==> config.mk <==
export PLATFORM = asap7
export DESIGN_NAME = acorn128_ctrl
export DESIGN_NICKNAME = d
export VERILOG_FILES = /design/src/rtl/acorn128_ctrl.sv
export SDC_FILE = /design/constraint.sdc
export NUM_CORES = 1
export LEC_CHECK = 0
export BUFFER_PORTS_ARGS = -buffer_cell BUFx4_ASAP7_75t_R
export CORE_AREA = 2 2 20.1 20.3
export CORNER = TC
export CTS_BUF_LIST = BUFx4_ASAP7_75t_R
export DETAILED_ROUTE_END_ITERATION = 10
export DIE_AREA = 0 0 22.1 22.3
export PLACE_DENSITY = 0.9
export SYNTH_ARGS = -nofsm -noshare
export SYNTH_HDL_FRONTEND = slang
export SYNTH_SLANG_ARGS = --single-unit
export TNS_END_PERCENT = 30
==> constraint.sdc <==
# times in ps, capacitances in fF
create_clock -name clk_i -period 707 [get_ports clk_i]
set_clock_uncertainty 5 [all_clocks]
set_input_delay 141.4 -clock clk_i [delete_from_list [all_inputs] [get_ports clk_i]]
set_output_delay 141.4 -clock clk_i [all_outputs]
set_load 2 [all_outputs]
==> src/rtl/acorn128_ctrl.sv <==
// ACORN-128 bit-serial phase sequencer.
// Walks init -> AD (+pad) -> message (+pad) -> finalization and feeds the
// state update stage with ca/cb/mbit plus a step enable, one bit per step.
//
// state     | meaning
// ----------+-----------------------------------------------------------
// S_IDLE    | waiting for start; all outputs low (done pulses here)
// S_INIT    | key/IV load, 1792 unconditional steps
// S_AD      | associated data, one step per accepted AD bit
// S_AD_PAD  | AD padding, 256 steps (leading 1 bit, ca high for 128)
// S_MSG     | message, one step per accepted message bit
// S_MSG_PAD | message padding, as AD padding but cb low
// S_FINAL   | finalization, 768 steps, last 128 form the tag window

module acorn128_ctrl #(
  parameter int unsigned INIT_STEPS   = 1792,
  parameter int unsigned PAD_STEPS    = 256,
  parameter int unsigned PAD_CA_STEPS = 128,
  parameter int unsigned FINAL_STEPS  = 768
) (
  input  logic         clk_i,
  input  logic         rst_i,
  input  logic         start_i,
  input  logic [127:0] key_i,
  input  logic [127:0] iv_i,
  input  logic         ad_zero_i,
  input  logic         pt_zero_i,
  input  logic         dec_i,
  input  logic         ad_valid_i,
  input  logic         ad_bit_i,
  input  logic         ad_last_i,
  output logic         ad_ready_o,
  input  logic         pt_valid_i,
  input  logic         pt_bit_i,
  input  logic         pt_last_i,
  output logic         pt_ready_o,
  input  logic         ks_in_i,
  output logic         ca_out_o,
  output logic         cb_out_o,
  output logic         mbit_out_o,
  output logic         step_en_o,
  output logic         tag_win_o,
  output logic         busy_o,
  output logic         done_o
);

  typedef enum logic [2:0] {
    S_IDLE, S_INIT, S_AD, S_AD_PAD, S_MSG, S_MSG_PAD, S_FINAL
  } state_t;

  localparam logic [10:0] INIT_LAST  = 11'(INIT_STEPS - 1);
  localparam logic [10:0] PAD_LAST   = 11'(PAD_STEPS - 1);
  localparam logic [10:0] PAD_CA_END = 11'(PAD_CA_STEPS);
  localparam logic [10:0] FINAL_LAST = 11'(FINAL_STEPS - 1);
  localparam logic [10:0] TAG_FIRST  = 11'(FINAL_STEPS - 128);

  state_t       state_q, state_d;
  logic [10:0]  cnt_q, cnt_d;
  logic [127:0] key_q, iv_q;
  logic         ad_zero_q, pt_zero_q, dec_q;
  logic         done_q, done_d;
  logic         init_mbit;

  // State, counter and done pulse registers; operation parameters latch on an accepted start.
  always_ff @(posedge clk_i) begin
    if (rst_i) begin
      state_q   <= S_IDLE;
      cnt_q     <= '0;
      done_q    <= 1'b0;
      key_q     <= '0;
      iv_q      <= '0;
      ad_zero_q <= 1'b0;
      pt_zero_q <= 1'b0;
      dec_q     <= 1'b0;
    end else begin
      state_q <= state_d;
      cnt_q   <= cnt_d;
      done_q  <= done_d;
      if (state_q == S_IDLE && start_i) begin
        key_q     <= key_i;
        iv_q      <= iv_i;
        ad_zero_q <= ad_zero_i;
        pt_zero_q <= pt_zero_i;
        dec_q     <= dec_i;
      end
    end
  end

  // Init message bit: key, then IV, then a single inverted key bit 0, then key repeated.
  always_comb begin
    init_mbit = key_q[cnt_q[6:0]];
    if (cnt_q < 11'd128)       init_mbit = key_q[cnt_q[6:0]];
    else if (cnt_q < 11'd256)  init_mbit = iv_q[cnt_q[6:0]];
    else if (cnt_q == 11'd256) init_mbit = ~key_q[0];
  end

  // Next-state and phase outputs; counter restarts on every state change.
  always_comb begin
    state_d    = state_q;
    done_d     = 1'b0;
    ad_ready_o = 1'b0;
    pt_ready_o = 1'b0;
    ca_out_o   = 1'b0;
    cb_out_o   = 1'b0;
    mbit_out_o = 1'b0;
    step_en_o  = 1'b0;
    tag_win_o  = 1'b0;

    case (state_q)
      S_IDLE: begin
        if (start_i) state_d = S_INIT;
      end
      S_INIT: begin
        step_en_o  = 1'b1;
        ca_out_o   = 1'b1;
        cb_out_o   = 1'b1;
        mbit_out_o = init_mbit;
        if (cnt_q == INIT_LAST) state_d = ad_zero_q ? S_AD_PAD : S_AD;
      end
      S_AD: begin
        ad_ready_o = 1'b1;
        ca_out_o   = 1'b1;
        cb_out_o   = 1'b1;
        mbit_out_o = ad_bit_i;
        step_en_o  = ad_valid_i;
        if (ad_valid_i && ad_last_i) state_d = S_AD_PAD;
      end
      S_AD_PAD: begin
        step_en_o  = 1'b1;
        mbit_out_o = (cnt_q == 11'd0);
        ca_out_o   = (cnt_q < PAD_CA_END);
        cb_out_o   = 1'b1;
        if (cnt_q == PAD_LAST) state_d = pt_zero_q ? S_MSG_PAD : S_MSG;
      end
      S_MSG: begin
        pt_ready_o = 1'b1;
        ca_out_o   = 1'b1;
        cb_out_o   = 1'b0;
        step_en_o  = pt_valid_i;
        mbit_out_o = pt_bit_i ^ (dec_q & ks_in_i);
        if (pt_valid_i && pt_last_i) state_d = S_MSG_PAD;
      end
      S_MSG_PAD: begin
        step_en_o  = 1'b1;
        mbit_out_o = (cnt_q == 11'd0);
        ca_out_o   = (cnt_q < PAD_CA_END);
        cb_out_o   = 1'b0;
        if (cnt_q == PAD_LAST) state_d = S_FINAL;
      end
      S_FINAL: begin
        step_en_o  = 1'b1;
        ca_out_o   = 1'b1;
        cb_out_o   = 1'b1;
        tag_win_o  = (cnt_q >= TAG_FIRST);
        if (cnt_q == FINAL_LAST) begin
          state_d = S_IDLE;
          done_d  = 1'b1;
        end
      end
      default: state_d = S_IDLE;
    endcase

    if (state_d != state_q) cnt_d = '0;
    else if (step_en_o)     cnt_d = cnt_q + 11'd1;
    else                    cnt_d = cnt_q;
  end

  assign busy_o = (state_q != S_IDLE);
  assign done_o = done_q;

endmodule

==> flow_summary.ini, run 1 <==
[place]
hpwl_um = 3490
port_buffers = 277
place_congestion = 0.586

[die]
fp.dieArea_um2 = 493
rows = 67
core_um2 = 326
boundaryPins = 278
fp.dieH_um = 22.3
die_w_um = 22.1
initial_core_util_pct = 60.2

[power]
leakagePower_nw = 211
vdd_drop_max_uv = 1290
power_density_mw_per_mm2 = 4800

[yosys]
ys_seq_elements = 274
syn-num-nets = 1794
synth_ff_type = DFFHQNx1
synthSimpleGateAreaFrac_pct = 23.3
yosys_warnings = 1
synth_compound_gate_area_share_pct = 26.9
syn_area_um2 = 196
syn_avg_cell_area_um2 = 0.129
async_reset_ff_share_pct = 0
synth_adder_area_share_pct = 0.0668
synth.distinct_cells = 36
synth_comb_area_leader = compound AO/OA/AOI/OAI gates
synthXorXnorAreaFrac_pct = 0.490
synthCells = 1525
ys_seq_area_share_pct = 40.7

[timing]
worst_pin_slew_ps = 246
fin_crit_sh_pct = 98.5
fmax_mhz = 1440
hold_slack_ps = 62.4
setup_viol = 0
relSlewSlack_pct = 23.1
maxSlewViolCount = 0
hold_violations = 0
period_needed_ps = 696

[final_layout]
fin_nets = 2005
drive_above_1_share_pct = 53.1
final_util_pct = 70.1
antenna_cells = 0
area_growth_pct = 16.4

[critical_path]
worstSetupEndpointType = output port
slowest_delay_ps = 98
crit_top_cell = AO21x1
crit_chain = BUFx10 > AND2x2 > AO21x1 > AO222x2 > OA21x2 > AOI221x1 > OR4x1 > AND3x1 > AO21x1 > BUFx4
arrival_ps = 550
cp_max_fo = 91
path_delay_family = compound AO/OA/AOI/OAI gates
path_buf_inv = 2
cp_slowest_cell = DFFHQNx3
cp-start-kind = flip-flop
worstPathRequired_ps = 561
critical_path_class = reg2out

[clock_network]
htree_num_levels = 2
clkTransAtPathRegs_ps = 19
cts_made_buffers = 49
cts_tree = built
cts_root_buffer = BUFx4
postCtsHoldBufs = 0
clock_sinks = 274
clk_latency_ps = 98
clock_path_buffers = 3

[flow_run]
cap_viol_max_count = 0

[worst_hold_path]
hp-class = in2reg

[route]
routed_wl_um = 5030
wire_per_inst_um = 2.64
drt_iter0_markers = 495
vias = 15200
drtAntennaViolNets = 0
via_per_inst = 7.98
first_pass_iters = 4
route.detailed.drc = 0

[global_route]
grt_overflow = 0
track_usage_pct = 11.8
grt_first_pass_wirelength_um = 7510
grt_pass1_vias = 13700
grt_start_max_net_pins = 186

[status]
run_status = finished, final reports clean
-- power by group --
part / switching, W / leakage, nW / internal [W]
combinational: 0.0000838 / 139 / 0.000123
sequential: 0.0000242 / 62.2 / 0.000508
clock: 0.000167 / 9.33 / 0.000191
total: 0.000275 / 211 / 0.000821
-- cells in the mapped netlist (2+ instances only) --
cell type | count | area share (%)
INVx1 | 135 | 3.0
AO21x1 | 33 | 1.5
AND5x1 | 2 | 0.12
OA22x2 | 3 | 0.22
OR4x1 | 20 | 1.0
AOI211x1 | 2 | 0.18
OA33x2 | 4 | 0.30
OR2x2 | 126 | 5.6
DFFHQNx1 | 274 | 41
BUFx3 | 9 | 0.40
XNOR2x2 | 6 | 0.49
OA211x2 | 343 | 20
AND4x1 | 5 | 0.26
AOI221x1 | 3 | 0.31
AO221x1 | 13 | 0.97
AOI21x1 | 4 | 0.24
OR3x1 | 31 | 1.4
AND3x1 | 29 | 1.3
NOR2x1 | 26 | 1.2
AND2x4 | 4 | 0.30
NAND2x1 | 240 | 11
OA21x2 | 27 | 1.4
BUFx6f | 6 | 0.45
BUFx2 | 126 | 4.7
OR5x1 | 3 | 0.18
OAI21x1 | 12 | 0.71
AO33x2 | 5 | 0.37
AND2x2 | 26 | 1.2
-- layout by cell type (no fill, tap or decap), drive strengths merged, types with 13 or more instances in the layout --
cell / synthesis / final
AO21: 33 / 33
DFFHQN: 274 / 274
OR4: 20 / 20
OA21: 27 / 27
OA211: 343 / 343
NAND2: 240 / 240
BUF: 142 / 378
OR2: 126 / 126
NOR2: 26 / 26
OR3: 31 / 31
AND2: 30 / 30
AO221: 13 / 13
AND3: 29 / 29
INV: 136 / 141
-- cell families after synthesis --
group | Yosys count
compound gates | 453
flops | 274
fa+ha+maj | 1
buf+inv | 278
xor+xnor | 6
simple gates | 513
-- path summary, 6_finish.rpt --
path | depth (start not counted) | slack [ps] | from | endpoint
worst min-delay path | 2 | 62 | rst_i | state_q[2]
worst min register to register | 2 | 71 | iv_q[27] | iv_q[27]
worst max register to register | 9 | 225 | cnt_q[2] | cnt_q[10]
worst max-delay path | 10 | 11 | cnt_q[1] | mbit_out_o
-- per-stage QoR --
step	worst slack (ps)	TNS [ps]	cell area (um^2)	instances	power, W
CTS	1.87	0	228	1892	0.00109
finish	10.5	0	229	1900	0.00110
floorplan	217	0	196	1525	0.000697
detailed placement	90.7	0	220	1810	0.000750
global placement	99.0	0	220	1810	0.000748
global route	-1.58	-1.58	229	1900	0.00112
-- layer usage --
metal	wire length, um	GRT usage, %	vias up	part of all wire [%]
M1	-	-	5740	-
M2	1650	25.4	7951	33
M3	2270	21.9	1203	45
M4	736	5.36	259	15
M5	358	5.34	8	7.1
M6	3	0	2	0.060
M7	3	0	-	0.060
-- registers in the layout, indices dropped and copies added (netlist names) --
name / cells
dec_q: 1
key_q: 128
ad_zero_q: 1
iv_q: 128
pt_zero_q: 1
state_q: 3
cnt_q: 11
done_o: 1
-- cell type report --
| cell class | instances | area, um^2 |
|---|---|---|
| clock buffer | 76 | 7.76 |
| sequential | 274 | 80.0 |
| tap | 134 | 3.91 |
| fill | 1573 | 97.6 |
| clock inverter | 5 | 0.292 |
| multi-input combinational | 973 | 99.6 |
| timing repair buffer | 302 | 31.0 |
| inverter | 136 | 6.04 |
-- repair_timing --
item                       CTS  global route
setup endpoints to repair    1             1
gates resized for setup      3             2
pin swaps                    0             4
setup buffers                1             8
hold endpoints to repair     0             0
(Power assumes the default switching activity.)
==> run 2, diff against run 1 <==
--- a/config.mk
+++ b/config.mk
@@ -11,7 +11,7 @@
 export CTS_BUF_LIST = BUFx4_ASAP7_75t_R
 export DETAILED_ROUTE_END_ITERATION = 10
 export DIE_AREA = 0 0 22.1 22.3
-export PLACE_DENSITY = 0.9
+export PLACE_DENSITY = 0.95
 export SYNTH_ARGS = -nofsm -noshare
 export SYNTH_HDL_FRONTEND = slang
 export SYNTH_SLANG_ARGS = --single-unit
==> flow_summary.ini, run 2 (same netlist as run 1, synthesis figures left out) <==
[timing]
maxSlewViolCount = 0
period_needed_ps = 699
setup_viol = 0
tns_ps = 0
rsz0062_at_grt = no
fmax_mhz = 1430
worst_pin_slew_ps = 257
relSlewSlack_pct = 19.6
fin_crit_sh_pct = 98.9
hold_violations = 0

[critical_path]
worstSetupEndpointType = output port
crit_chain = BUFx6f > NAND2x1 > OA211x2 > OR4x1 > AO33x2 > OA21x2 > OR5x1 > OA31x2 > AO21x1 > BUFx4
critical_path_class = reg2out
cp_max_fo = 58
slowest_delay_ps = 94
cp-start-kind = flip-flop
path_buf_inv = 2
cp_slowest_cell = DFFHQNx3
arrival_ps = 553
worstPathRequired_ps = 561
path_delay_family = compound AO/OA/AOI/OAI gates

[clock_network]
htree_num_levels = 2
clkTransAtPathRegs_ps = 18
clock_path_buffers = 3
cts_tree = built
cts_made_buffers = 47
clock_sinks = 274
clk_latency_ps = 97
cts_root_buffer = BUFx4

[final_layout]
final_common_cell = BUFx4
antenna_cells = 0
fin_nets = 1996
n_fill_cell = 1464
reg_top3 = iv_q x128, key_q x128, cnt_q x11
final_cell_mix = BUFx4, OA211x2, DFFHQNx1
area_growth_pct = 16.2
drive_above_1_share_pct = 52.9
final_util_pct = 70.0
finalNonFillerCells = 1894

[power]
netSwitchingFraction_pct = 25.6
p_clk_share_pct = 32.0
vdd_drop_max_uv = 1490
comb_power_share_pct = 19.2
power_density_mw_per_mm2 = 4770
leakagePower_nw = 210
p_switching_w = 0.000278
seq_power_share_pct = 48.8
internal_power_w = 0.000810

[die]
initial_core_util_pct = 60.2
rows = 67
fp.dieH_um = 22.3
core_um2 = 326
fp.dieArea_um2 = 493
die_w_um = 22.1
boundaryPins = 278

[global_route]
track_usage_pct = 11.8
grt_overflow = 0
grt_first_pass_wirelength_um = 7540
grt_pass1_vias = 13700
grt_start_max_net_pins = 157

[route]
route.detailed.drc = 0
drtAntennaViolNets = 0
drt_iter0_markers = 534
wire_per_inst_um = 2.66
vias = 15300
first_pass_iters = 4
via_per_inst = 8.08
routed_wl_um = 5050

[place]
hpwl_um = 3550
port_buffers = 277
place_congestion = 0.598
place_inst = 1808

[flow_run]
cap_viol_max_count = 0

[worst_hold_path]
hp-class = in2reg

[status]
run_status = finished, final reports clean
==> run 2: changes by cell type in the layout (fill, tap and decap cells not counted), sizes merged <==
cell  delta
INV      +7
BUF     -13
==> run 2: layout make-up <==
| cell class | instances | area (um^2) | area share [%] |
|---|---|---|---|
| tap | 134 | 3.91 | 1.71 |
| clock buffer | 70 | 7.14 | 3.13 |
| timing repair buffer | 295 | 30.9 | 13.5 |
| clock inverter | 12 | 0.700 | 0.307 |
| inverter | 136 | 6.05 | 2.65 |
| multi-input combinational | 973 | 99.6 | 43.6 |
| sequential | 274 | 80.0 | 35.0 |
==> run 2: what timing repair did <==
action | in CTS | in global routing
hold buffers | 0 | 0
setup endpoints to repair | 1 | 1
gates resized for setup | 5 | 1
setup buffers | 0 | 3
hold endpoints to repair | 0 | 0
==> run 2: worst paths after layout <==
kind | start | slack [ps] | depth (start not counted) | to
max reg2reg | cnt_q[0] | 209 | 10 | cnt_q[3]
max | cnt_q[1] | 8 | 10 | mbit_out_o
min | rst_i | 61 | 2 | state_q[2]
min reg2reg | key_q[31] | 70 | 2 | key_q[31]
==> run 2: metal layers <==
layer  up-vias  GRT usage [%]  wire length, um
M3        1349           22.1             2250
M5          12           4.89              344
M4         278           5.74              799
M6           4              0                3
M7           -              0                0
M1        5725              -                -
M2        7928           25.3             1650
==> run 2: power groups by stage <==
stage	combinational (W)	clock, W	sequential [W]
3_5_place_dp	0.000203	0	0.000548
4_1_cts	0.000205	0.000348	0.000532
2_1_floorplan	0.000154	0	0.000543
3_3_place_gp	0.000201	0	0.000547
6_report	0.000209	0.000348	0.000531
5_1_grt	0.000217	0.000365	0.000533
==> run 2: stage by stage <==
stage	worst slack [ps]	hold WS [ps]	power [W]	instance area [um^2]
global placement	96.4	70.1	0.000748	220
detailed placement	92.6	70.1	0.000751	220
finish	7.73	61.0	0.00109	228
global route	1.11	53.8	0.00111	228
CTS	1.76	57.0	0.00108	227
floorplan	217	68.1	0.000697	196
